### src/rtl/pixel_mixer_fifo.sv
// Background/object pixel shift FIFOs with fine-scroll discard, object priority
// resolution and palette lookup, emitting one registered shade per pop.
module pixel_mixer_fifo #(
  parameter  int ROW_PIXELS  = 8,
  parameter  int BG_DEPTH    = 16,
  parameter  int NUM_OBJ_PAL = 2,
  localparam int PAL_W       = (NUM_OBJ_PAL > 1) ? $clog2(NUM_OBJ_PAL) : 1,
  localparam int BCW         = $clog2(BG_DEPTH + 1),
  localparam int OCW         = $clog2(ROW_PIXELS + 1)
) (
  input  logic                      clk_in,
  input  logic                      rst_in,
  input  logic                      tclk_in,
  input  logic                      enable_in,
  input  logic                      bg_ena_in,
  input  logic                      obj_ena_in,
  input  logic                      pause_in,
  input  logic                      line_start_in,
  input  logic [2:0]                scx_fine_in,
  input  logic [2*ROW_PIXELS-1:0]   bg_row_in,
  input  logic                      bg_row_valid_in,
  output logic                      bg_row_ready_out,
  input  logic [2*ROW_PIXELS-1:0]   obj_row_in,
  input  logic [PAL_W-1:0]          obj_pal_in,
  input  logic                      obj_bgpri_in,
  input  logic                      obj_row_valid_in,
  output logic                      obj_row_ready_out,
  input  logic [7:0]                BGP_in,
  input  logic [8*NUM_OBJ_PAL-1:0]  OBP_in,
  output logic [1:0]                pixel_out,
  output logic                      pixel_valid_out,
  output logic [BCW-1:0]            bg_count_out,
  output logic [OCW-1:0]            obj_count_out
);

  logic [1:0]       bg_mem [BG_DEPTH];
  logic [1:0]       bg_nxt [BG_DEPTH];
  logic [1:0]       oc_mem [ROW_PIXELS];
  logic [1:0]       oc_nxt [ROW_PIXELS];
  logic [PAL_W-1:0] op_mem [ROW_PIXELS];
  logic [PAL_W-1:0] op_nxt [ROW_PIXELS];
  logic             ob_mem [ROW_PIXELS];
  logic             ob_nxt [ROW_PIXELS];

  logic [BCW-1:0] bg_count, bg_base;
  logic [OCW-1:0] obj_count, obj_base;
  logic [2:0]     discard_cnt;
  logic           pop, obj_pop, bg_push, obj_merge;
  logic [1:0]     cb, shade;
  logic [7:0]     pal_byte;
  logic           obj_win;

  assign pop               = tclk_in && enable_in && !pause_in && (bg_count != '0) && !line_start_in;
  assign obj_pop           = pop && (obj_count != '0);
  assign bg_row_ready_out  = !line_start_in && (bg_count <= BCW'(BG_DEPTH - ROW_PIXELS));
  assign obj_row_ready_out = !line_start_in;
  assign bg_push           = bg_row_valid_in && bg_row_ready_out;
  assign obj_merge         = obj_row_valid_in && obj_row_ready_out;
  assign bg_base           = bg_count - BCW'(pop);
  assign obj_base          = obj_count - OCW'(obj_pop);
  assign bg_count_out      = bg_count;
  assign obj_count_out     = obj_count;

  // Shift out the head first, then place the pushed row at the post-pop tail.
  always_comb begin
    for (int unsigned k = 0; k < BG_DEPTH - 1; k++)
      bg_nxt[k] = pop ? bg_mem[k+1] : bg_mem[k];
    bg_nxt[BG_DEPTH-1] = pop ? '0 : bg_mem[BG_DEPTH-1];
    if (bg_push) begin
      for (int unsigned k = 0; k < BG_DEPTH; k++)
        for (int unsigned j = 0; j < ROW_PIXELS; j++)
          if (k >= j)
            if (bg_base == BCW'(k - j))
              bg_nxt[k] = bg_row_in[2*j +: 2];
    end
  end

  // Merge overlays the shifted row: empty or transparent slots take the new pixel.
  always_comb begin
    for (int unsigned i = 0; i < ROW_PIXELS - 1; i++) begin
      oc_nxt[i] = obj_pop ? oc_mem[i+1] : oc_mem[i];
      op_nxt[i] = obj_pop ? op_mem[i+1] : op_mem[i];
      ob_nxt[i] = obj_pop ? ob_mem[i+1] : ob_mem[i];
    end
    oc_nxt[ROW_PIXELS-1] = obj_pop ? '0 : oc_mem[ROW_PIXELS-1];
    op_nxt[ROW_PIXELS-1] = obj_pop ? '0 : op_mem[ROW_PIXELS-1];
    ob_nxt[ROW_PIXELS-1] = obj_pop ? 1'b0 : ob_mem[ROW_PIXELS-1];
    if (obj_merge) begin
      for (int unsigned i = 0; i < ROW_PIXELS; i++) begin
        if ((OCW'(i) >= obj_base) || (oc_nxt[i] == 2'd0)) begin
          oc_nxt[i] = obj_row_in[2*i +: 2];
          op_nxt[i] = obj_pal_in;
          ob_nxt[i] = obj_bgpri_in;
        end
      end
    end
  end

  always_comb begin
    cb       = bg_ena_in ? bg_mem[0] : 2'd0;
    obj_win  = (obj_count != '0) && obj_ena_in && (oc_mem[0] != 2'd0) &&
               (!ob_mem[0] || (cb == 2'd0));
    pal_byte = '0;
    for (int unsigned k = 0; k < NUM_OBJ_PAL; k++)
      if (op_mem[0] == PAL_W'(k))
        pal_byte = OBP_in[8*k +: 8];
    shade = obj_win ? pal_byte[{oc_mem[0], 1'b0} +: 2] : BGP_in[{cb, 1'b0} +: 2];
  end

  // Storage is not cleared by reset; the counts alone define what is valid.
  always_ff @(posedge clk_in) begin
    bg_mem <= bg_nxt;
    oc_mem <= oc_nxt;
    op_mem <= op_nxt;
    ob_mem <= ob_nxt;
  end

  always_ff @(posedge clk_in) begin
    if (rst_in) begin
      bg_count        <= '0;
      obj_count       <= '0;
      discard_cnt     <= '0;
      pixel_out       <= '0;
      pixel_valid_out <= 1'b0;
    end else if (line_start_in) begin
      bg_count        <= '0;
      obj_count       <= '0;
      discard_cnt     <= scx_fine_in;
      pixel_valid_out <= 1'b0;
    end else begin
      bg_count        <= bg_push ? bg_base + BCW'(ROW_PIXELS) : bg_base;
      obj_count       <= obj_merge ? OCW'(ROW_PIXELS) : obj_base;
      pixel_valid_out <= 1'b0;
      if (pop) begin
        if (discard_cnt != '0) begin
          discard_cnt <= discard_cnt - 3'd1;
        end else begin
          pixel_out       <= shade;
          pixel_valid_out <= 1'b1;
        end
      end
    end
  end

endmodule

### config.mk
export PLATFORM = asap7
export DESIGN_NAME = pixel_mixer_fifo
export DESIGN_NICKNAME = d
export VERILOG_FILES = /design/src/rtl/pixel_mixer_fifo.sv
export SDC_FILE = /design/constraint.sdc
export NUM_CORES = 1
export LEC_CHECK = 0
export ABC_CLOCK_PERIOD_IN_PS = 1031
export BUFFER_PORTS_ARGS = -buffer_cell BUFx2_ASAP7_75t_R
export CAP_MARGIN = 20
export CORE_ASPECT_RATIO = 1.75
export CORE_MARGIN = 1
export CORE_UTILIZATION = 55
export CORNER = TC
export CTS_BUF_LIST = BUFx16f_ASAP7_75t_R
export DETAILED_ROUTE_END_ITERATION = 10
export PLACE_DENSITY = 0.77
export REMOVE_ABC_BUFFERS = 1
export SLEW_MARGIN = 20
export SYNTH_ARGS = -nofsm -noshare
export SYNTH_HDL_FRONTEND = slang
export SYNTH_SLANG_ARGS = --single-unit
### constraint.sdc
# times in ps, capacitances in fF
create_clock -name clk_in -period 1031 [get_ports clk_in]
set_input_delay 103.1 -clock clk_in [delete_from_list [all_inputs] [get_ports clk_in]]
set_output_delay 103.1 -clock clk_in [all_outputs]
set_load 1 [all_outputs]
==> flow_summary.ini, run 1 <==
[layout]
areaGrowthSynthToFinish_pct = 9.61
regArea_um2 = 23.0
antenna_cells = 0
fill_cells = 968
finalNonFillerCells = 1001
postLayoutCoreUtil = 0.611
multiInputGateArea_um2 = 68.2
nNetsFinal = 937
drive_above_1_share = 0.404

[floorplanning]
die_y_um = 19.7
die-area_um2 = 239
core_um2 = 177
io-pin-count = 85
die_width_um = 12.1
std_cell_rows = 65
start_util = 0.557

[worst_setup_path]
start_kind = register
worstSetupEndpointType = register
reg2reg_to = bg_mem[10]$_DFF_P_
crit_fanout = 27
critPathRequiredTime_ps = 1068
crit_type = register to register
reg2reg_depth = 9
r2r_slack_ps = 444
reg2reg_from = bg_count_out[1]$_SDFF_PP0_
cp_data_arrival_time_ps = 624

[synth]
yosysTopAreaCell = DFFHQNx1
netlist_area_um2 = 98.7
yosys_warnings = 1
avgSynthCellArea_um2 = 0.118
synthTopCellsByCount = AO21x1 (126), AND2x2 (88), OA21x2 (81)
yosysSeqAreaShare = 0.233
synth_top_area_frac = 0.233
ys.flop_type = DFFHQNx1
ys_top_cells_by_area = DFFHQNx1 (23%), AO21x1 (11%), OA21x2 (8.4%)
synthArstFlopShare = 0
synthCells = 835
synthMostInstantiatedCell = AO21x1
ys_ff_latch = 79
ys_types = 37

[cts]
cts_buffers = 9
cts.sinks = 79
postCtsSetupRepairBufs = 0
cts-root-buf = BUFx16f
clk_pin_slew_worst_paths_ps = 14
htreeDepth = 3
clock_latency_ps = 49
postCtsResizedCells = 0
cts_tree = built
ctsHoldBuffers = 0
clockBufferDepth = 2

[routing]
dr_wl_m3_um = 1420
wl_m4_um = 295
firstDrtPassIters = 5
drt-m2-wl_um = 757
wire_per_inst_um = 2.64
route.detailed.drc = 0
vias = 8647
viasPerCell = 8.64
first_iter_violations = 305
drt_wl_total_um = 2640
postRouteAntennaNets = 0

[placed_design]
port_buffers = 84
dp_hpwl_um = 1930
post-place-ws_ps = 441
gp_congestion = 0.667
placed_cells = 985

[sta]
period_share = 0.569
finalSetupViolations = 0
skew_ps = 3.84
setup_tns_ps = 0
max_clock_freq_mhz = 1700
rsz0062_at_grt = no
fin_crit_ps = 587
hold_slack_ps = 72.9
worst_pin_slew_ps = 148
slew_headroom = 0.538
hold_violations = 0
drv_slew = 0
setup_ws_ps = 444

[grt]
grt_pass1_vias = 7958
gr-total-overflow = 0
grt_max_degree = 41
grt_pass1_wl_um = 4020
grtUsageTotal = 0.131

[worst_hold_path]
min_path_type = register to register
min_to = op_mem[5]$_DFF_P_
min-delay-start = op_mem[4]$_DFF_P_
hold_depth = 2

[power_and_ir_drop]
p_leak_nw = 97.5
power_density_mw_per_mm2 = 3250
peakVddDrop_uv = 1510

[flow_run]
drv_cap = 0

[outcome]
status = completed
-- worst max-delay path by stage --
stage / startpoint / to / slack, ps / depth (start not counted)
2_1_floorplan: bg_count_out[1]$_SDFF_PP0_ / ob_mem[2]$_DFF_P_ / 379 / 8
3_5_place_dp: tclk_in / bg_mem[10]$_DFF_P_ / 441 / 10
6_report: bg_count_out[1]$_SDFF_PP0_ / bg_mem[10]$_DFF_P_ / 444 / 9
4_1_cts: bg_count_out[1]$_SDFF_PP0_ / bg_mem[10]$_DFF_P_ / 456 / 9
3_3_place_gp: tclk_in / bg_mem[11]$_DFF_P_ / 455 / 10
5_1_grt: bg_count_out[1]$_SDFF_PP0_ / bg_mem[11]$_DFF_P_ / 430 / 9
-- power breakdown --
group	switching (W)	leakage, nW	internal [W]
Combinational	0.0000424	73.3	0.0000614
Sequential	0.0000115	17.9	0.000115
Clock	0.0000457	6.25	0.0000762
-- per-stage QoR --
step / cell area (um2) / power, W
after floorplan: 93.4 / 0.000213
after global placement: 104 / 0.000231
after detailed placement: 104 / 0.000232
after CTS: 108 / 0.000351
after global routing: 108 / 0.000360
final: 108 / 0.000352
-- final cells by class --
class	count	area share
clock inverter	5	0.00862
timing repair buffer	89	0.0606
multi-input combinational	637	0.630
sequential	79	0.213
clock buffer	11	0.0326
tap	130	0.0350
inverter	50	0.0202
-- kinds of logic after synthesis --
group,after synthesis,synth area share
flip-flops,79,0.233
buffers and inverters,119,0.0760
XOR/XNOR,3,0.00487
AO/OA/AOI/OAI,390,0.460
AND/OR/NAND/NOR,244,0.226
-- registers in the layout, indices dropped and copies added, names as in the netlist --
signal,count
ob_mem,8
pixel_valid_out,1
pixel_out,2
bg_mem,32
op_mem,8
oc_mem,16
bg_count_out,5
obj_count_out,4
discard_cnt,3
-- critical path, cell delays in order (launching register included) --
cell and delay, ps:
DFFHQNx1 110, AND5x2 79, NOR3x1 72, BUFx3 65
OR4x1 64, NAND2x1 64, AO32x1 44, AO21x1 17
AO222x2 25, OA21x2 20
-- layer usage --
metal	global-route usage	vias to the layer above	part of all wire
M6	0	6	0.00038
M4	0.0224	149	0.11
M2	0.247	4527	0.29
M5	0.0490	6	0.058
M1	-	3200	-
M7	0.00705	-	0.0053
M3	0.305	759	0.54
-- layout by cell type (no fill, tap or decap), types with 14 or more instances in the layout --
cell      instances
AO32x1           21
AO21x1          126
DFFHQNx1         79
AOI211x1         30
NOR2x1           14
OR4x1            15
OR3x1            28
OA21x2           81
AND2x2           88
BUFx2            84
INVx1            51
AO221x1          39
AND3x1           37
OA211x2          38
NAND2x1          40
(Power assumes the default switching activity.)
==> run 2, diff against run 1 <==
- ABC_AREA: not set -> 1
- ABC_CLOCK_PERIOD_IN_PS: 1031 -> 585
- clock period: 1031 -> 585 ps (I/O delays scaled with it)
==> flow_summary.ini, run 2 <==
[outcome]
status = completed

[worst_setup_path]
crit_fanout = 20
worstSetupEndpointType = register
crit_type = register to register
start_kind = register
critPathRequiredTime_ps = 616
r2r_slack_ps = 87
cp_data_arrival_time_ps = 529

[grt]
grt_pass1_wl_um = 4160
grt_pass1_vias = 8304
gr-total-overflow = 0
grtUsageTotal = 0.132
grt_max_degree = 35

[layout]
largest_reg_flops = 32
biggestRegsByFlops = bg_mem (32), oc_mem (16)
nNetsFinal = 1075
areaGrowthSynthToFinish_pct = 8.91
drive_above_1_share = 0.243
regMostFlops = bg_mem
antenna_cells = 0
layout_commonest_cell = AO21x1
final_cell_mix = AO21x1 (184), INVx1 (89), OAI21x1 (84), BUFx2 (84), AOI21x1 (80)

[synth]
ys_ff_latch = 79
yosys_warnings = 1
netlist_area_um2 = 105
ys_types = 36
yosysSeqAreaShare = 0.219
ys_top_cells_by_area = DFFHQNx1 (22%), AO21x1 (15%), OAI21x1 (9.3%)
synth_top_area_frac = 0.219
synthArstFlopShare = 0
yosysTopAreaCell = DFFHQNx1
synthCells = 963
synthMostInstantiatedCell = AO21x1
synthTopCellsByCount = AO21x1 (184), INVx1 (89), OAI21x1 (84)
ys.flop_type = DFFHQNx1
avgSynthCellArea_um2 = 0.109

[cts]
cts_tree = built
postCtsSetupRepairBufs = 0
cts-root-buf = BUFx16f
cts.sinks = 79
clock_latency_ps = 49
postCtsResizedCells = 0
clockBufferDepth = 2
clk_pin_slew_worst_paths_ps = 12
ctsHoldBuffers = 0
htreeDepth = 3
cts_buffers = 9

[routing]
top_layer = M5
wl_m4_um = 224
firstDrtPassIters = 4
route.detailed.drc = 0
viasPerCell = 7.74
postRouteAntennaNets = 0
drt_wl_total_um = 2730
vias = 8838
wire_per_inst_um = 2.39
drt-m2-wl_um = 774
dr_wl_m3_um = 1600
first_iter_violations = 157

[worst_hold_path]
min_path_type = input port to register

[power_and_ir_drop]
p_int_w = 0.000418
power_w = 0.000611
p_seq_frac = 0.362
combPwrFrac = 0.323
netSwitchingFraction = 0.316
power_density_mw_per_mm2 = 5330
peakVddDrop_uv = 3360
clkPwrFrac = 0.315
switching_power_w = 0.000193
p_leak_nw = 107

[sta]
drv_slew = 0
worst_pin_slew_ps = 124
hold_violations = 0
fin_crit_ps = 498
slew_headroom = 0.612
max_clock_freq_mhz = 2010
skew_ps = 4.37
setup_ws_ps = 86.9
setup_tns_ps = 0
finalSetupViolations = 0
rsz0062_at_grt = no
period_share = 0.851

[floorplanning]
std_cell_rows = 67
io-pin-count = 85
core_um2 = 189
start_util = 0.558
die_y_um = 20.3
die-area_um2 = 253
die_width_um = 12.5

[flow_run]
drv_cap = 0

[placed_design]
gp_congestion = 0.608
port_buffers = 84
dp_hpwl_um = 2080
post-place-ws_ps = 94.6
[run 2: cell types whose count changed after synthesis, moves of 27 or more]
cell,change
OAI21x1,+79
AOI21x1,+67
AO21x1,+58
NOR2x1,+49
AND2x2,-48
OA21x2,-45
INVx1,+39
AO221x1,-32
NAND2x1,+30
OA211x2,-28
AOI211x1,-27
[run 2: area by class of cell]
class	instances	area (um2)
flip-flops and latches	79	23.0
well taps	134	3.91
multi-input cells	716	72.3
repair buffers	95	7.09
fillers	1124	73.9
inverters	103	4.77
clock buffers	10	3.21
clock inverters	5	0.365
[run 2: cell families after synthesis]
kind of cell	Yosys count	share of synthesized area
xor gates and xnor gates	6	0.00928
buffers and inverters	168	0.0946
and+or+nand+nor	287	0.257
DFF	79	0.219
AOI/OAI and AO/OA	423	0.421
[run 2: final timing paths]
path,startpoint,cells after the start,end
worst max-delay path,bg_count_out[1]$_SDFF_PP0_,11,bg_mem[26]$_DFF_P_
worst min-delay path,rst_in,2,pixel_out[1]$_SDFFE_PP0P_
worst max register to register,bg_count_out[1]$_SDFF_PP0_,11,bg_mem[26]$_DFF_P_
worst min register to register,op_mem[1]$_DFF_P_,1,op_mem[1]$_DFF_P_
[run 2: metrics by stage]
step           instances  utilization  hold WS (ps)  area, um2
6_report            1142        0.608          27.3        115
5_1_grt             1142        0.608          26.0        115
4_1_cts             1142        0.608          25.3        115
3_5_place_dp        1127        0.589          51.7        111
3_3_place_gp        1127        0.589          51.1        111
2_1_floorplan        898            -          49.8        100
[run 2: critical path, cell delays in order (launching register included)]
cell and delay, ps:
DFFHQNx1 83, NAND3x1 37, OAI21x1 21, NOR2x2 25, AOI21x1 25, NOR2x2 24, AND2x2 44, AND2x2 57
INVx1 70, AO21x1 39, OA211x2 36, OAI22x1 13
[run 2: power groups by stage]
| stage | clock network (W) | logic [W] | registers [W] |
|---|---|---|---|
| 5_1_grt | 0.000198 | 0.000206 | 0.000223 |
| 3_3_place_gp | 0 | 0.000195 | 0.000225 |
| 4_1_cts | 0.000193 | 0.000196 | 0.000221 |
| 6_report | 0.000193 | 0.000197 | 0.000221 |
| 3_5_place_dp | 0 | 0.000196 | 0.000225 |
| 2_1_floorplan | 0 | 0.000165 | 0.000222 |
[run 2: per-layer routing]
layer,track usage,up-vias
M1,-,3374
M2,0.235,4763
M3,0.323,591
M4,0.0196,110
M5,0.0498,0
M6,0,0
M7,0,-
==> run 3, diff against run 2 <==
- CORE_MARGIN: 1 -> 0.5
- GPL_ROUTABILITY_DRIVEN: not set -> 0
==> flow_summary.ini, run 3 (synthesized netlist as in run 2, its figures left out) <==
[worst_setup_path]
start_kind = register
crit_fanout = 31
crit_type = register to register
critPathRequiredTime_ps = 626
worstSetupEndpointType = register
cp_data_arrival_time_ps = 565
reg2reg_depth = 14

[placed_design]
placed_cells = 1127
post-place-ws_ps = 69.0
port_buffers = 84
dp_hpwl_um = 2090

[outcome]
status = completed

[layout]
finalNonFillerCells = 1142
nNetsFinal = 1075
antenna_cells = 0
largest_reg_flops = 32
layout_commonest_cell = AO21x1
drive_above_1_share = 0.242
final_cell_mix = AO21x1 (184), INVx1 (90), OAI21x1 (84), BUFx2 (84), AOI21x1 (80)
regMostFlops = bg_mem
areaGrowthSynthToFinish_pct = 8.61
biggestRegsByFlops = bg_mem (32), oc_mem (16)

[floorplanning]
start_util = 0.561
core_um2 = 188
die-area_um2 = 221
std_cell_rows = 67
die_y_um = 19.3
io-pin-count = 85
die_width_um = 11.5

[routing]
viasPerCell = 7.66
wire_per_inst_um = 2.39
drt_wl_total_um = 2730
route.detailed.drc = 0
firstDrtPassIters = 4
first_iter_violations = 193
vias = 8751
postRouteAntennaNets = 0

[sta]
period_share = 0.895
finalSetupViolations = 0
slew_headroom = 0.598
skew_ps = 4.04
fin_crit_ps = 523
max_clock_freq_mhz = 1910
worst_pin_slew_ps = 129
hold_slack_ps = 27.5
hold_violations = 0
setup_ws_ps = 61.5
rsz0062_at_grt = no
drv_slew = 0

[power_and_ir_drop]
power_density_mw_per_mm2 = 5240
peakVddDrop_uv = 4030
p_leak_nw = 106

[cts]
cts_tree = built
htreeDepth = 3
cts.sinks = 79
ctsHoldBuffers = 0
clock_latency_ps = 49
clk_pin_slew_worst_paths_ps = 11
cts_buffers = 9
postCtsResizedCells = 0
postCtsSetupRepairBufs = 0
clockBufferDepth = 2
cts-root-buf = BUFx16f

[grt]
grt_max_degree = 33
grt_pass1_wl_um = 4170
grtUsageTotal = 0.152
gr-total-overflow = 0
grt_pass1_vias = 8263

[flow_run]
drv_cap = 0

[worst_hold_path]
hold_depth = 2
min_path_type = input port to register
[run 3: report_power, final]
| part | switching, W | internal (W) | total, W |
|---|---|---|---|
| logic | 0.000103 | 0.0000952 | 0.000198 |
| clock network | 0.0000715 | 0.000108 | 0.000180 |
| registers | 0.0000184 | 0.000203 | 0.000221 |
[run 3: cell type report]
cell class,count,area [um2]
fillers,1139,73.2
multi-input cells,716,72.3
flip-flops and latches,79,23.0
repair buffers,95,7.09
inverters,103,4.77
well taps,134,3.91
clock buffers,9,2.89
clock inverters,6,0.379
[run 3: path summary, 6_finish.rpt]
path / startpoint / end / slack (ps)
setup / recovery: bg_count_out[1]$_SDFF_PP0_ / bg_mem[11]$_DFF_P_ / 62
hold / removal: rst_in / pixel_out[1]$_SDFFE_PP0P_ / 28
setup reg to reg: bg_count_out[1]$_SDFF_PP0_ / bg_mem[11]$_DFF_P_ / 62
hold reg to reg: op_mem[1]$_DFF_P_ / op_mem[1]$_DFF_P_ / 51
[run 3: metrics by stage]
stage	instance area (um2)	util	power (W)	TNS [ps]
after floorplan	100	-	0.000387	-360
after global placement	111	0.592	0.000420	0
after detailed placement	111	0.592	0.000421	0
after CTS	114	0.610	0.000597	0
after global routing	114	0.610	0.000614	0
final	114	0.610	0.000600	0
[run 3: routing by layer]
layer / global-route usage / vias to the layer above / wire length (um)
M7: 0 / - / 0
M6: 0 / 0 / 0
M5: 0.0553 / 2 / 136
M4: 0.0277 / 144 / 223
M3: 0.371 / 546 / 1590
M2: 0.271 / 4686 / 774
M1: - / 3373 / -
[run 3: critical path, stage by stage, from the launching register on]
cell and delay (ps):
DFFHQNx1 82, NAND3x1 37, OAI21x1 22, NOR2x2 25, BUFx3 57, NAND2x2 20
XOR2x2 46, NOR2x2 30, NAND2x2 60, INVx3 42, AO21x1 34, AOI21x1 15
OAI21x1 13, AOI21x1 14, OAI21x1 12
